==> src/rtl/biu_axi3_arbiter.sv <==
// Two-requester arbiter in front of the single BIU slave port of the biu_axi3 bridge.
// m0 is instruction fetch, m1 is data; the granted requester owns the bridge until its burst ends.

package biu_axi3_pkg;
  typedef logic [2:0] biu_size_t;
  typedef logic [2:0] biu_prot_t;
  typedef enum logic [2:0] {
    BIU_SINGLE = 3'd0,
    BIU_INCR   = 3'd1,
    BIU_WRAP4  = 3'd2,
    BIU_INCR4  = 3'd3,
    BIU_WRAP8  = 3'd4,
    BIU_INCR8  = 3'd5,
    BIU_WRAP16 = 3'd6,
    BIU_INCR16 = 3'd7
  } biu_type_t;
endpackage

// Handshake: a requester raises stb and holds it (with its request fields) until the cycle
// stb_ack is high; that cycle accepts the request. Afterwards each cycle with ack or err high
// completes exactly one beat, and each cycle with d_ack high asks for the next write data word.
module biu_axi3_arbiter
  import biu_axi3_pkg::*;
#(
  parameter int DATA_SIZE = 32,
  parameter int ADDR_SIZE = DATA_SIZE,
  parameter int ARB_MODE  = 0
) (
  input  logic                 ACLK,
  input  logic                 ARESETn,

  input  logic                 m0_stb_i,
  output logic                 m0_stb_ack_o,
  output logic                 m0_d_ack_o,
  input  logic [ADDR_SIZE-1:0] m0_adri_i,
  input  biu_size_t            m0_size_i,
  input  biu_type_t            m0_type_i,
  input  biu_prot_t            m0_prot_i,
  input  logic                 m0_lock_i,
  input  logic                 m0_we_i,
  input  logic [DATA_SIZE-1:0] m0_d_i,
  output logic [DATA_SIZE-1:0] m0_q_o,
  output logic                 m0_ack_o,
  output logic                 m0_err_o,

  input  logic                 m1_stb_i,
  output logic                 m1_stb_ack_o,
  output logic                 m1_d_ack_o,
  input  logic [ADDR_SIZE-1:0] m1_adri_i,
  input  biu_size_t            m1_size_i,
  input  biu_type_t            m1_type_i,
  input  biu_prot_t            m1_prot_i,
  input  logic                 m1_lock_i,
  input  logic                 m1_we_i,
  input  logic [DATA_SIZE-1:0] m1_d_i,
  output logic [DATA_SIZE-1:0] m1_q_o,
  output logic                 m1_ack_o,
  output logic                 m1_err_o,

  output logic                 s_stb_o,
  input  logic                 s_stb_ack_i,
  input  logic                 s_d_ack_i,
  output logic [ADDR_SIZE-1:0] s_adri_o,
  output biu_size_t            s_size_o,
  output biu_type_t            s_type_o,
  output biu_prot_t            s_prot_o,
  output logic                 s_lock_o,
  output logic                 s_we_o,
  output logic [DATA_SIZE-1:0] s_d_o,
  input  logic [DATA_SIZE-1:0] s_q_i,
  input  logic                 s_ack_i,
  input  logic                 s_err_i,

  output logic                 arb_owner_o,
  output logic                 arb_busy_o,
  output logic [1:0]           arb_state_o
);

  typedef enum logic [1:0] {
    ST_IDLE  = 2'd0,
    ST_ISSUE = 2'd1,
    ST_WAIT  = 2'd2
  } state_t;

  state_t     state_q, state_d;
  logic       owner_q, owner_d;
  logic       last_grant_q, last_grant_d;
  logic       lock_q, lock_d;
  logic [3:0] beat_cnt_q, beat_cnt_d;

  logic                 own_stb;
  logic [ADDR_SIZE-1:0] own_adri;
  biu_size_t            own_size;
  biu_type_t            own_type;
  biu_prot_t            own_prot;
  logic                 own_lock;
  logic                 own_we;
  logic [DATA_SIZE-1:0] own_d;

  logic grant_vld;
  logic grant_id;
  logic fwd_stb_ack;
  logic fwd_ack;
  logic fwd_err;
  logic fwd_d_ack;

  function automatic logic [3:0] last_beat(input biu_type_t t);
    case (t)
      BIU_WRAP4,  BIU_INCR4:  last_beat = 4'd3;
      BIU_WRAP8,  BIU_INCR8:  last_beat = 4'd7;
      BIU_WRAP16, BIU_INCR16: last_beat = 4'd15;
      default:                last_beat = 4'd0;
    endcase
  endfunction

  always_comb begin
    own_stb  = owner_q ? m1_stb_i  : m0_stb_i;
    own_adri = owner_q ? m1_adri_i : m0_adri_i;
    own_size = owner_q ? m1_size_i : m0_size_i;
    own_type = owner_q ? m1_type_i : m0_type_i;
    own_prot = owner_q ? m1_prot_i : m0_prot_i;
    own_lock = owner_q ? m1_lock_i : m0_lock_i;
    own_we   = owner_q ? m1_we_i   : m0_we_i;
    own_d    = owner_q ? m1_d_i    : m0_d_i;
  end

  // A locked sequence pins the bridge to its owner; the other side waits even if the owner is idle.
  always_comb begin
    grant_vld = 1'b0;
    grant_id  = 1'b0;
    if (lock_q) begin
      grant_vld = own_stb;
      grant_id  = owner_q;
    end else if (m0_stb_i && m1_stb_i) begin
      grant_vld = 1'b1;
      grant_id  = (ARB_MODE != 0) ? 1'b1 : ~last_grant_q;
    end else begin
      grant_vld = m0_stb_i | m1_stb_i;
      grant_id  = m1_stb_i;
    end
  end

  always_ff @(posedge ACLK) begin
    if (!ARESETn) begin
      state_q      <= ST_IDLE;
      owner_q      <= 1'b0;
      last_grant_q <= 1'b1;
      lock_q       <= 1'b0;
      beat_cnt_q   <= 4'd0;
    end else begin
      state_q      <= state_d;
      owner_q      <= owner_d;
      last_grant_q <= last_grant_d;
      lock_q       <= lock_d;
      beat_cnt_q   <= beat_cnt_d;
    end
  end

  always_comb begin
    state_d      = state_q;
    owner_d      = owner_q;
    last_grant_d = last_grant_q;
    lock_d       = lock_q;
    beat_cnt_d   = beat_cnt_q;
    case (state_q)
      ST_IDLE: begin
        if (grant_vld) begin
          owner_d = grant_id;
          state_d = ST_ISSUE;
        end
      end
      ST_ISSUE: begin
        if (s_stb_ack_i) begin
          beat_cnt_d = last_beat(own_type);
          lock_d     = own_lock;
          state_d    = ST_WAIT;
        end else if (!own_stb) begin
          state_d = ST_IDLE;
        end
      end
      ST_WAIT: begin
        // Error beats still count so the bridge and arbiter stay aligned on burst length.
        if (s_ack_i || s_err_i) begin
          if (beat_cnt_q == 4'd0) begin
            state_d      = ST_IDLE;
            last_grant_d = owner_q;
          end else begin
            beat_cnt_d = beat_cnt_q - 4'd1;
          end
        end
      end
      default: state_d = ST_IDLE;
    endcase
  end

  always_comb begin
    s_stb_o     = 1'b0;
    s_adri_o    = '0;
    s_size_o    = '0;
    s_type_o    = BIU_SINGLE;
    s_prot_o    = '0;
    s_lock_o    = 1'b0;
    s_we_o      = 1'b0;
    s_d_o       = '0;
    fwd_stb_ack = 1'b0;
    fwd_ack     = 1'b0;
    fwd_err     = 1'b0;
    fwd_d_ack   = 1'b0;
    case (state_q)
      ST_ISSUE: begin
        s_stb_o     = own_stb;
        s_adri_o    = own_adri;
        s_size_o    = own_size;
        s_type_o    = own_type;
        s_prot_o    = own_prot;
        s_lock_o    = own_lock;
        s_we_o      = own_we;
        fwd_stb_ack = s_stb_ack_i;
      end
      ST_WAIT: begin
        s_d_o     = own_d;
        fwd_ack   = s_ack_i;
        fwd_err   = s_err_i;
        fwd_d_ack = s_d_ack_i;
      end
      default: ;
    endcase
  end

  assign m0_stb_ack_o = fwd_stb_ack & ~owner_q;
  assign m0_ack_o     = fwd_ack     & ~owner_q;
  assign m0_err_o     = fwd_err     & ~owner_q;
  assign m0_d_ack_o   = fwd_d_ack   & ~owner_q;
  assign m1_stb_ack_o = fwd_stb_ack &  owner_q;
  assign m1_ack_o     = fwd_ack     &  owner_q;
  assign m1_err_o     = fwd_err     &  owner_q;
  assign m1_d_ack_o   = fwd_d_ack   &  owner_q;

  assign m0_q_o      = s_q_i;
  assign m1_q_o      = s_q_i;
  assign arb_owner_o = owner_q;
  assign arb_busy_o  = (state_q != ST_IDLE);
  assign arb_state_o = state_q;

endmodule

==> config.mk <==
export PLATFORM = asap7
export DESIGN_NAME = biu_axi3_arbiter
export DESIGN_NICKNAME = d
export VERILOG_FILES = /design/src/rtl/biu_axi3_arbiter.sv
export SDC_FILE = /design/constraint.sdc
export NUM_CORES = 1
export LEC_CHECK = 0
export ABC_CLOCK_PERIOD_IN_PS = 361
export BUFFER_PORTS_ARGS = -buffer_cell BUFx2_ASAP7_75t_R
export CAP_MARGIN = 10
export CORE_ASPECT_RATIO = 2
export CORE_MARGIN = 2
export CORE_UTILIZATION = 25
export CORNER = TC
export CTS_BUF_LIST = BUFx8_ASAP7_75t_R BUFx16f_ASAP7_75t_R
export DETAILED_ROUTE_END_ITERATION = 8
export GPL_TIMING_DRIVEN = 0
export HOLD_SLACK_MARGIN = 15.0
export SETUP_SLACK_MARGIN = 50.0
export SLEW_MARGIN = 20
export SYNTH_ARGS = -nofsm -noshare
export SYNTH_HDL_FRONTEND = slang
export SYNTH_SLANG_ARGS = --single-unit
export TNS_END_PERCENT = 20
==> constraint.sdc <==
# times in ps, capacitances in fF
create_clock -name ACLK -period 361 [get_ports ACLK]
set_clock_uncertainty 10 [all_clocks]
set_input_delay 54.15 -clock ACLK [delete_from_list [all_inputs] [get_ports ACLK]]
set_output_delay 54.15 -clock ACLK [all_outputs]
set_load 10 [all_outputs]
Word level (Yosys, flattened, before mapping)
Cells that the tools add are included.
- register bits: 9
- memories: 0
- input port bits: 190
- bits in read-only memories: 0
- bits in latches: 0
- bits in writable memories: 0
- output and inout port bits: 152
- multipliers: 0
- muxes and demuxes: 34
- bitwise gates (word level): 12
- reductions and logical operators: 14
- shift operators: 0
- div/mod/pow operators: 0
- order comparisons: 0
- add/subtract/negate cells: 1
- eq/ne operators: 14
- operators with widths (kind ; number):
    32-bit two-way mux ; 4
    3-bit two-way mux ; 6
    1-bit two-way mux ; 13
    3-bit == test, second input constant ; 4
    4-bit two-way mux ; 3
    4-bit case mux with 3 select lines ; 1
    2-bit two-way mux ; 5
    2-bit != test, second input constant ; 5
    1-bit bitwise AND ; 8
    4-bit case mux with 2 select lines ; 1
    4-bit AND reduction ; 2
    3-bit by 2-bit == test with 1-bit output, second input constant ; 2
    2-bit case mux with 3 select lines ; 1
    3-bit AND reduction ; 2
    2-bit OR reduction ; 3
    4-bit zero test ; 1
    2-bit nonzero test ; 2
    4-bit by 1-bit subtractor with 4-bit output, second input constant ; 1
    3-bit != test, second input constant ; 1
    1-bit NOT ; 3
    2-bit by 1-bit == test with 1-bit output, second input constant ; 1
    2-bit == test, second input constant ; 1
    2-bit zero test ; 1
    2-bit AND reduction ; 1
    3 further kinds ; 3

Depth between registers and ports, before layout
Gate-level depths: netlist of run 1.
- depth in word-level cells: 6
- mapped depth: 7
- depth with buffers taken out: 5

Least setup slack after synthesis of run 1
OpenSTA, ideal clock, no wires.
- kind: register -> output
- start: reg owner_q, in the netlist arb_owner_o
- end: out m1_ack_o
- arrival: 254.4 ps
- cell stages (with the launch flop): 6
- buffers on the path: 3
- required time: 296.8 ps
- slack: 42.5 ps
- cell sequence: DFFHQNx1 > BUFx3 > INVx2 > BUFx2 > BUFx2 > AND3x1
- longest elaborated chain between the ends: 1
- ends and longest elaborated chain (what ; RTL line ; source):
    from (decl) ; 86 ; logic owner_q, owner_d;
    from (signal assigned) ; 152 ; owner_q <= owner_d;
    1-bit bitwise AND ; 235 ; assign m1_ack_o = fwd_ack & owner_q;
    to (decl) ; 57 ; output logic m1_ack_o,
Every way passes these cells.

Worst setup path after layout of run 1
- start: reg owner_q, in the netlist arb_owner_o
- end: out s_adri_o[10]
- longest elaborated chain between the ends: 2
- ends and longest elaborated chain (what ; RTL line ; source):
    32-bit two-way mux ; 118 ; own_adri = owner_q ? m1_adri_i : m0_adri_i;
    32-bit two-way mux ; 209 ; case (state_q)
    to (decl) ; 63 ; output logic [ADDR_SIZE-1:0] s_adri_o,
Every way passes these cells.

==> run_results.csv, run 1 <==
group,metric,value,unit
global_routing,gr-total-overflow,0,
detailed_routing,m3_length,759,µm
detailed_routing,detail-route-antenna-nets,0,
cts,ctsRootBufferMaster,"BUFx8",
die,start_util,25.7,%
sta,tns,0,ps
worst_hold_path,hp-class,"primary input to flip-flop",
sta,rsz0062_at_grt,"true",
final_layout,num_antenna_cells,0,
die,design.core.area,138,µm²
power_and_ir_drop,combPwrFrac,81.6,%
synth,syn-num-nets,580,
placement,numPlacedInstances,820,
setup_path,worstPathArrival,261,ps
setup_path,crit_chain,"BUFx6f > BUFx4f > AND2x2 > AO21x1 > AND2x2 > BUFx3",
setup_path,crit_required,297,ps
power_and_ir_drop,p_int,0.212,mW
power_and_ir_drop,sw_frac_of_total,49.3,%
detailed_routing,m2_length,547,µm
global_routing,track_usage,8.67,%
detailed_routing,routed_wl,1970,µm
placement,port_buffers,308,
setup_path,startpoint_type,"flip-flop",
run_status,outcome,"finished, final reports clean",
synth,ys_warn_count,1,
placement,gp_congestion,0.573,
sta,fin_crit_sh,90.0,%
final_layout,drive_gt1_share,83.1,%
setup_path,max_stage_delay,60,ps
synth,syn_area,35.5,µm²
synth,avgSynthCellArea,0.0910,µm²
synth,synth_seq_cells,9,
detailed_routing,routed_via_density,5.39,
detailed_routing,remaining_drc_errors,0,
cts,htreeDepth,1,
power_and_ir_drop,leakage,73.8,nW
cts,cts.reportedPaths.clkPinSlew,11,ps
global_routing,grt_pass1_vias,4493,
detailed_routing,vias,4478,
synth,ys_types,27,
cts,clkLatencyLatePin,42,ps
power_and_ir_drop,clkPwrFrac,9.6,%
die,num_rows,61,
sta,fin_crit,325,ps
synth,yosysSeqAreaShare,7.40,%
detailed_routing,wl_per_cell,2.37,µm
synth,yosys-top-cells-area,"AND2x2, AO21x1, BUFx2",
synth,synth_top_area_share,38.9,%
sta,finalSetupViolCount,0,
global_routing,grt_pass1_wl,2800,µm
synth,yosys.area.top_type,"AND2x2",
final_layout,nNetsFinal,900,
setup_path,worst_path_most_repeated_cell,"AND2x2",
power_and_ir_drop,power_frac_seq,8.8,%
final_layout,fill_cells,847,
setup_path,cpMaxStageDelayCell,"DFFHQNx1",
cts,clock_sinks,9,
global_routing,grt_max_degree,11,
setup_path,path_max_fanout,10,
die,die_area,259,µm²
detailed_routing,drtPass1Iterations,2,
flow_run,cap_viol_max_count,0,
die,num_io_pins,342,
setup_path,crit_type,"flip-flop to output port",
setup_path,critPathCaptureType,"output port",
die,die_x,12.4,µm
setup_path,critical-path-top-delay-family,"buffers and inverters",
die,chipHeight,20.8,µm
sta,maxSlewHeadroom,82.6,%
power_and_ir_drop,p_switching,0.207,mW
sta,drv_slew,0,
final_layout,area_delta_synth_final,86.7,%
sta,hold_viol_final,0,
power_and_ir_drop,power,0.419,mW
power_and_ir_drop,ir_drop,1950,µV
cts,clk_path_buf_depth,2,
final_layout,final_cells,831,
sta,tightestPinTransition,55.6,ps
cts,cts_tree,"built",
placement,dp_hpwl,1780,µm
synth,syn_inst,390,
cts,cts_buffers,3,
power_and_ir_drop,p_per_area,6320,nW/µm²
setup_path,critical_path.n_buffers_inverters,3,
sta,fmax,3.08,GHz
detailed_routing,drt_iter0_drc,54,
detailed_routing,wl_m4,482,µm
## logic make-up (layout without fill, tap and decap cells)
kind of cell	count (synthesis)	in the layout	share of synthesized area, %
simple gates	183	183	45.7
buf+inv	100	419	21.0
compound gates	98	98	25.9
flops	9	9	7.40
## sequential cells by signal, summed over array words and instances, names as in the netlist
name	cells
arb_state_o	2
last_grant_q	1
beat_cnt_q	4
arb_owner_o	1
lock_q	1
## path summary, 6_finish.rpt
| kind | slack [ps] | cells past startpoint | startpoint | endpoint |
|---|---|---|---|---|
| hold reg to reg | 60 | 2 | last_grant_q | last_grant_q |
| hold / removal | 26 | 2 | ARESETn | last_grant_q |
| setup / recovery | 36 | 6 | arb_owner_o | s_adri_o[10] |
| setup reg to reg | 110 | 6 | beat_cnt_q[0] | beat_cnt_q[2] |
## cell usage after synthesis
master    count
AND2x2      158
AND2x4        2
AND3x1        9
AND4x1        2
AND4x2        2
AO21x1       78
AO22x1        1
AO32x1        2
AOI21x1       2
BUFx12f       1
BUFx2        89
BUFx3         1
BUFx6f        1
DFFHQNx1      9
INVx1         5
INVx2         1
INVx4         1
INVx6         1
NAND2x1       3
NOR2x1        4
OA211x2       2
OA21x2        8
OA22x2        1
OA31x2        1
OAI21x1       3
OR2x2         1
OR3x1         2
## layout by cell type, fill, tap and decap left out, drive strengths merged, types with 3 or more instances in the layout
cell,n
AND3,9
AND2,160
OA21,8
NOR2,4
BUF,409
OAI21,3
AO21,78
NAND2,3
DFFHQN,9
AND4,4
INV,10
## what timing repair did
action,4_1_cts,5_1_grt
resized for setup,149,7
cloned,4,0
setup buffers,3,0
setup endpoints to repair,84,84
hold buffers,0,0
pin swaps,1,3
## per-layer routing
metal	track usage [%]	part of all wire, %
M3	15.6	39
M2	13.8	28
M5	4.21	9.0
M6	0	0
M4	9.83	25
M7	0	0
## power by group through the flow
stage          logic, mW  registers [mW]  clock network (mW)
2_1_floorplan      0.241          0.0370                   0
3_3_place_gp       0.317          0.0374                   0
3_5_place_dp       0.318          0.0374                   0
4_1_cts            0.343          0.0367              0.0405
5_1_grt            0.353          0.0368              0.0418
6_report           0.342          0.0367              0.0402
## metrics by stage
| stage | hold WS (ps) | setup slack, ps | area [µm²] | util (%) |
|---|---|---|---|---|
| global placement | 59.8 | 28.0 | 61.5 | 44.6 |
| finish | 26.1 | 36.2 | 66.3 | 48.1 |
| detailed placement | 59.9 | 25.8 | 61.5 | 44.6 |
| CTS | 25.7 | 34.8 | 66.0 | 47.9 |
| floorplan | 56.1 | 42.5 | 35.5 | - |
| global route | 27.5 | 29.6 | 66.3 | 48.1 |
## area by class of cell
type	instances	area, µm²	share of cell area [%]
repair buffers	314	25.3	38.2
flip-flops and latches	9	2.64	3.98
plain buffers	92	7.99	12.1
well taps	122	3.56	5.37
clock buffers	3	0.525	0.792
repair inverters	1	0.0875	0.132
multi-input cells	281	25.6	38.6
clock inverters	1	0.0437	0.0660
inverters	8	0.539	0.814
(Power assumes the default switching activity.)
==> run 2: changes to the inputs <==
--- a/config.mk
+++ b/config.mk
@@ -16,8 +16,7 @@
 export DETAILED_ROUTE_END_ITERATION = 8
 export GPL_TIMING_DRIVEN = 0
 export HOLD_SLACK_MARGIN = 15.0
-export SETUP_SLACK_MARGIN = 50.0
-export SLEW_MARGIN = 20
+export SLEW_MARGIN = 10
 export SYNTH_ARGS = -nofsm -noshare
 export SYNTH_HDL_FRONTEND = slang
 export SYNTH_SLANG_ARGS = --single-unit
==> run_results.csv, run 2 (synthesized netlist as in run 1, its figures left out) <==
group,metric,value,unit
detailed_routing,wl_per_cell,2.34,µm
detailed_routing,drt_iter0_drc,52,
die,num_rows,61,
run_status,outcome,"finished, final reports clean",
sta,holdWs,25.3,ps
setup_path,startpoint_type,"flip-flop",
setup_path,critical_path.n_buffers_inverters,5,
power_and_ir_drop,leakage,62.7,nW
die,die_x,12.4,µm
sta,fmax,2.89,GHz
setup_path,path_max_fanout,10,
final_layout,final_cell_mix,"BUFx2, AND2x2, AO21x1, BUFx3",
cts,clk_path_buf_depth,2,
cts,cts_tree,"built",
setup_path,crit_chain,"BUFx4f > INVx3 > BUFx3 > BUFx3 > AO21x1 > AND2x2 > BUFx3",
die,die_area,259,µm²
sta,tns,0,ps
cts,htreeDepth,1,
cts,clock_sinks,9,
die,chipHeight,20.8,µm
power_and_ir_drop,ir_drop,1820,µV
die,design.core.area,138,µm²
cts,hold_buffers,0,
sta,finalSetupViolCount,0,
final_layout,final_common_cell,"BUFx2",
sta,drv_slew,0,
setup_path,crit_required,297,ps
placement,numPlacedInstances,820,
die,num_io_pins,342,
final_layout,largest_reg_flops,4,
sta,fin_crit_sh,96.0,%
global_routing,gr-total-overflow,0,
detailed_routing,m3_length,731,µm
cts,ctsRootBufferMaster,"BUFx8",
cts,post-cts-setup-buffer-count,0,
sta,tightestPinTransition,80.5,ps
setup_path,crit_type,"flip-flop to output port",
setup_path,worstPathArrival,282,ps
detailed_routing,detail-route-antenna-nets,0,
detailed_routing,drtPass1Iterations,2,
global_routing,grt_pass1_vias,4391,
final_layout,nNetsFinal,892,
setup_path,worst_path_most_repeated_cell,"BUFx3",
detailed_routing,vias,4447,
cts,cts_buffers,3,
setup_path,max_stage_delay,55,ps
sta,rsz0062_at_grt,"false",
global_routing,track_usage,8.45,%
detailed_routing,routed_wl,1930,µm
final_layout,num_antenna_cells,0,
final_layout,final_cells,823,
final_layout,area_delta_synth_final,75.6,%
detailed_routing,routed_via_density,5.40,
power_and_ir_drop,p_per_area,6350,nW/µm²
die,start_util,25.7,%
placement,dp_hpwl,1780,µm
detailed_routing,m2_length,533,µm
detailed_routing,wl_m4,485,µm
detailed_routing,remaining_drc_errors,0,
final_layout,max_flop_register,"beat_cnt_q",
power_and_ir_drop,power,0.396,mW
sta,maxSlewHeadroom,74.9,%
final_layout,drive_gt1_share,82.7,%
placement,port_buffers,308,
cts,clkLatencyLatePin,42,ps
setup_path,critPathCaptureType,"output port",
flow_run,cap_viol_max_count,0,
setup_path,cpMaxStageDelayCell,"DFFHQNx1",
sta,hold_viol_final,0,
cts,cts.reportedPaths.clkPinSlew,11,ps
sta,fin_crit,346,ps
global_routing,grt_max_degree,20,
setup_path,critical-path-top-delay-family,"buffers and inverters",
global_routing,grt_pass1_wl,2730,µm
worst_hold_path,hp-class,"primary input to flip-flop",
placement,gp_congestion,0.573,
run 2: cell count changes in the layout (fill, tap and decap cells not counted), sizes merged:
| cell | delta |
|---|---|
| BUF | -7 |
| INV | -1 |
run 2: per-layer routing:
metal / track usage (%) / share of wire, % / up-vias
M1: - / - / 1817
M2: 13.5 / 28 / 2056
M3: 14.9 / 38 / 447
M4: 9.80 / 25 / 127
M5: 4.13 / 9.1 / 0
M6: 0 / 0 / 0
M7: 0 / 0 / -
run 2: power by group:
group / internal [mW] / total (mW) / switching (mW) / leakage [nW]
clock: 0.0285 / 0.0402 / 0.0117 / 0.742
sequential: 0.0338 / 0.0367 / 0.00292 / 2.00
combinational: 0.131 / 0.319 / 0.187 / 60.0
total: 0.194 / 0.396 / 0.202 / 62.7
run 2: path summary, 6_finish.rpt:
| kind | from | endpoint | slack [ps] | cells past startpoint |
|---|---|---|---|---|
| setup / recovery | arb_owner_o | s_adri_o[30] | 15 | 7 |
| setup reg to reg | arb_state_o[1] | beat_cnt_q[2] | 103 | 6 |
| hold reg to reg | last_grant_q | last_grant_q | 59 | 2 |
| hold / removal | ARESETn | last_grant_q | 25 | 2 |
run 2: area by class of cell:
| cell class | instances | area (µm²) |
|---|---|---|
| clock inverters | 1 | 0.0437 |
| well taps | 122 | 3.56 |
| flip-flops and latches | 9 | 2.62 |
| clock buffers | 3 | 0.525 |
| multi-input cells | 281 | 25.4 |
| inverters | 8 | 0.496 |
| fillers | 847 | 75.5 |
| repair buffers | 308 | 22.7 |
| plain buffers | 91 | 7.00 |
run 2: what timing repair did:
item | CTS | global route
gates resized for setup | 8 | 13
pin swaps | 0 | 0
setup endpoints to repair | 18 | 19
run 2: per-stage QoR:
| stage | setup WS, ps | area [µm²] | utilization, % |
|---|---|---|---|
| floorplan | 42.5 | 35.5 | - |
| global placement | 28.0 | 61.5 | 44.6 |
| detailed placement | 25.8 | 61.5 | 44.6 |
| CTS | 0.352 | 62.1 | 45.1 |
| global route | 0.287 | 62.3 | 45.2 |
| finish | 14.5 | 62.3 | 45.2 |
run 2: worst register-to-register path: stages, from the launching register on:
cell	delay (ps)
DFFHQNx1	83
INVx4	18
AND2x4	28
AO32x1	32
BUFx6f	23
OA211x2	37
OA21x2	24
==> run 3: changes to the inputs <==
--- a/config.mk
+++ b/config.mk
@@ -8,14 +8,17 @@
 export ABC_CLOCK_PERIOD_IN_PS = 361
 export BUFFER_PORTS_ARGS = -buffer_cell BUFx2_ASAP7_75t_R
 export CAP_MARGIN = 10
+export CELL_PAD_IN_SITES_DETAIL_PLACEMENT = 1
+export CELL_PAD_IN_SITES_GLOBAL_PLACEMENT = 1
 export CORE_ASPECT_RATIO = 2
 export CORE_MARGIN = 2
-export CORE_UTILIZATION = 25
+export CORE_UTILIZATION = 24
 export CORNER = TC
 export CTS_BUF_LIST = BUFx8_ASAP7_75t_R BUFx16f_ASAP7_75t_R
 export DETAILED_ROUTE_END_ITERATION = 8
 export GPL_TIMING_DRIVEN = 0
 export HOLD_SLACK_MARGIN = 15.0
+export PLACE_DENSITY_LB_ADDON = 0.1
 export SLEW_MARGIN = 10
 export SYNTH_ARGS = -nofsm -noshare
 export SYNTH_HDL_FRONTEND = slang
==> run_results.csv, run 3 (synthesized netlist as in run 1, its figures left out) <==
group,metric,value,unit
run_status,outcome,"finished, final reports clean",
final_layout,max_flop_register,"beat_cnt_q",
cts,cts_buffers,3,
cts,clkLatencyLatePin,42,ps
detailed_routing,wl_per_cell,2.45,µm
worst_hold_path,hp-class,"primary input to flip-flop",
global_routing,grt_max_degree,20,
final_layout,num_antenna_cells,0,
sta,fin_crit_sh,95.6,%
power_and_ir_drop,ir_drop,1660,µV
final_layout,nNetsFinal,892,
sta,tightestPinTransition,75.6,ps
die,num_rows,63,
sta,drv_slew,0,
power_and_ir_drop,combPwrFrac,80.5,%
detailed_routing,routed_via_density,5.47,
setup_path,r2r_slack,104,ps
sta,fmax,2.90,GHz
setup_path,crit_type,"flip-flop to output port",
final_layout,postLayoutCoreUtil,43.0,%
worst_hold_path,worstHoldEndpoint,"last_grant_q",
detailed_routing,m3_length,756,µm
detailed_routing,vias,4522,
detailed_routing,routed_wl,2020,µm
worst_hold_path,hold_start,"ARESETn",
global_routing,track_usage,8.79,%
global_routing,gr-total-overflow,0,
sta,maxSlewHeadroom,76.4,%
detailed_routing,drtPass1Iterations,4,
cts,hold_buffers,0,
setup_path,worstSetupStartpoint,"arb_owner_o",
power_and_ir_drop,p_switching,0.202,mW
die,die_area,267,µm²
power_and_ir_drop,power_frac_seq,9.3,%
placement,port_buffers,308,
setup_path,startpoint_type,"flip-flop",
cts,cts.reportedPaths.clkPinSlew,11,ps
final_layout,final_cell_mix,"BUFx2, AND2x2, AO21x1, BUFx3",
power_and_ir_drop,sw_frac_of_total,51.0,%
die,die_x,12.6,µm
cts,clk_path_buf_depth,2,
final_layout,largest_reg_flops,4,
setup_path,path_max_fanout,10,
power_and_ir_drop,p_per_area,6330,nW/µm²
final_layout,final_common_cell,"BUFx2",
sta,hold_viol_final,0,
global_routing,grt_pass1_vias,4950,
final_layout,area_delta_synth_final,75.9,%
setup_path,worstPathArrival,281,ps
setup_path,worstReg2RegEnd,"beat_cnt_q[2]",
setup_path,crit_required,297,ps
die,start_util,24.5,%
placement,gp_congestion,0.579,
sta,finalSetupViolCount,0,
final_layout,final_cell_area,62.4,µm²
sta,tns,0,ps
die,design.core.area,145,µm²
die,chipHeight,21.2,µm
power_and_ir_drop,leakage,62.7,nW
cts,htreeDepth,1,
final_layout,drive_gt1_share,82.7,%
placement,numPlacedInstances,824,
detailed_routing,remaining_drc_errors,0,
detailed_routing,m2_length,527,µm
cts,post-cts-setup-buffer-count,0,
final_layout,final_cells,827,
cts,clock_sinks,9,
setup_path,worst-r2r-cell-count,6,
sta,holdWs,25.9,ps
flow_run,cap_viol_max_count,0,
power_and_ir_drop,clkPwrFrac,10.2,%
power_and_ir_drop,p_int,0.194,mW
setup_path,critPathCaptureType,"output port",
placement,dp_hpwl,1900,µm
cts,ctsRootBufferMaster,"BUFx8",
sta,fin_crit,345,ps
die,num_io_pins,342,
detailed_routing,drt_iter0_drc,60,
cts,cts_tree,"built",
setup_path,rr_startpoint,"arb_state_o[1]",
placement,place_area,61.6,µm²
detailed_routing,wl_m4,423,µm
detailed_routing,detail-route-antenna-nets,0,
global_routing,grt_pass1_wl,2920,µm
worst_hold_path,hold_depth,2,
sta,rsz0062_at_grt,"false",
[run 3: metal layers]
layer / global-route usage (%) / up-vias
M1: - / 1817
M2: 11.9 / 2059
M7: 0 / -
M4: 9.54 / 192
M3: 15.1 / 448
M5: 7.90 / 4
M6: 0 / 2
[run 3: area by class of cell]
class,count,area [µm²]
clock inverters,1,0.0437
clock buffers,3,0.525
plain buffers,91,7.00
well taps,126,3.67
repair buffers,308,22.7
multi-input cells,281,25.4
fillers,1210,82.7
inverters,8,0.496
flip-flops and latches,9,2.62
[run 3: worst max-delay path by stage]
stage,to,slack (ps),cells past startpoint
global placement,s_adri_o[29],28,7
finish,s_adri_o[29],16,7
floorplan,m1_ack_o,42,5
detailed placement,s_adri_o[30],26,7
CTS,s_adri_o[30],2,7
global route,s_adri_o[29],2,7
[run 3: critical path: stages, from the launching register on]
cell	delay [ps]
DFFHQNx1	54
BUFx4f	28
INVx3	17
BUFx3	30
BUFx3	30
AO21x1	25
AND2x2	19
BUFx3	29
[run 3: power by group through the flow]
stage          registers (mW)  clock network, mW  logic, mW
2_1_floorplan          0.0370                  0      0.241
3_3_place_gp           0.0373                  0      0.317
3_5_place_dp           0.0374                  0      0.319
4_1_cts                0.0367             0.0409      0.321
5_1_grt                0.0369             0.0422      0.331
6_report               0.0367             0.0403      0.318
[run 3: stage by stage]
step           power (mW)  worst slack (ps)
4_1_cts             0.399              1.53
5_1_grt             0.410              1.51
2_1_floorplan       0.278              42.5
6_report            0.395              15.9
3_5_place_dp        0.357              26.5
3_3_place_gp        0.354              28.0
[run 3: what timing repair did]
item / 4_1_cts / 5_1_grt
pin swaps: 0 / 0
gates resized for setup: 13 / 8
setup endpoints to repair: 18 / 19
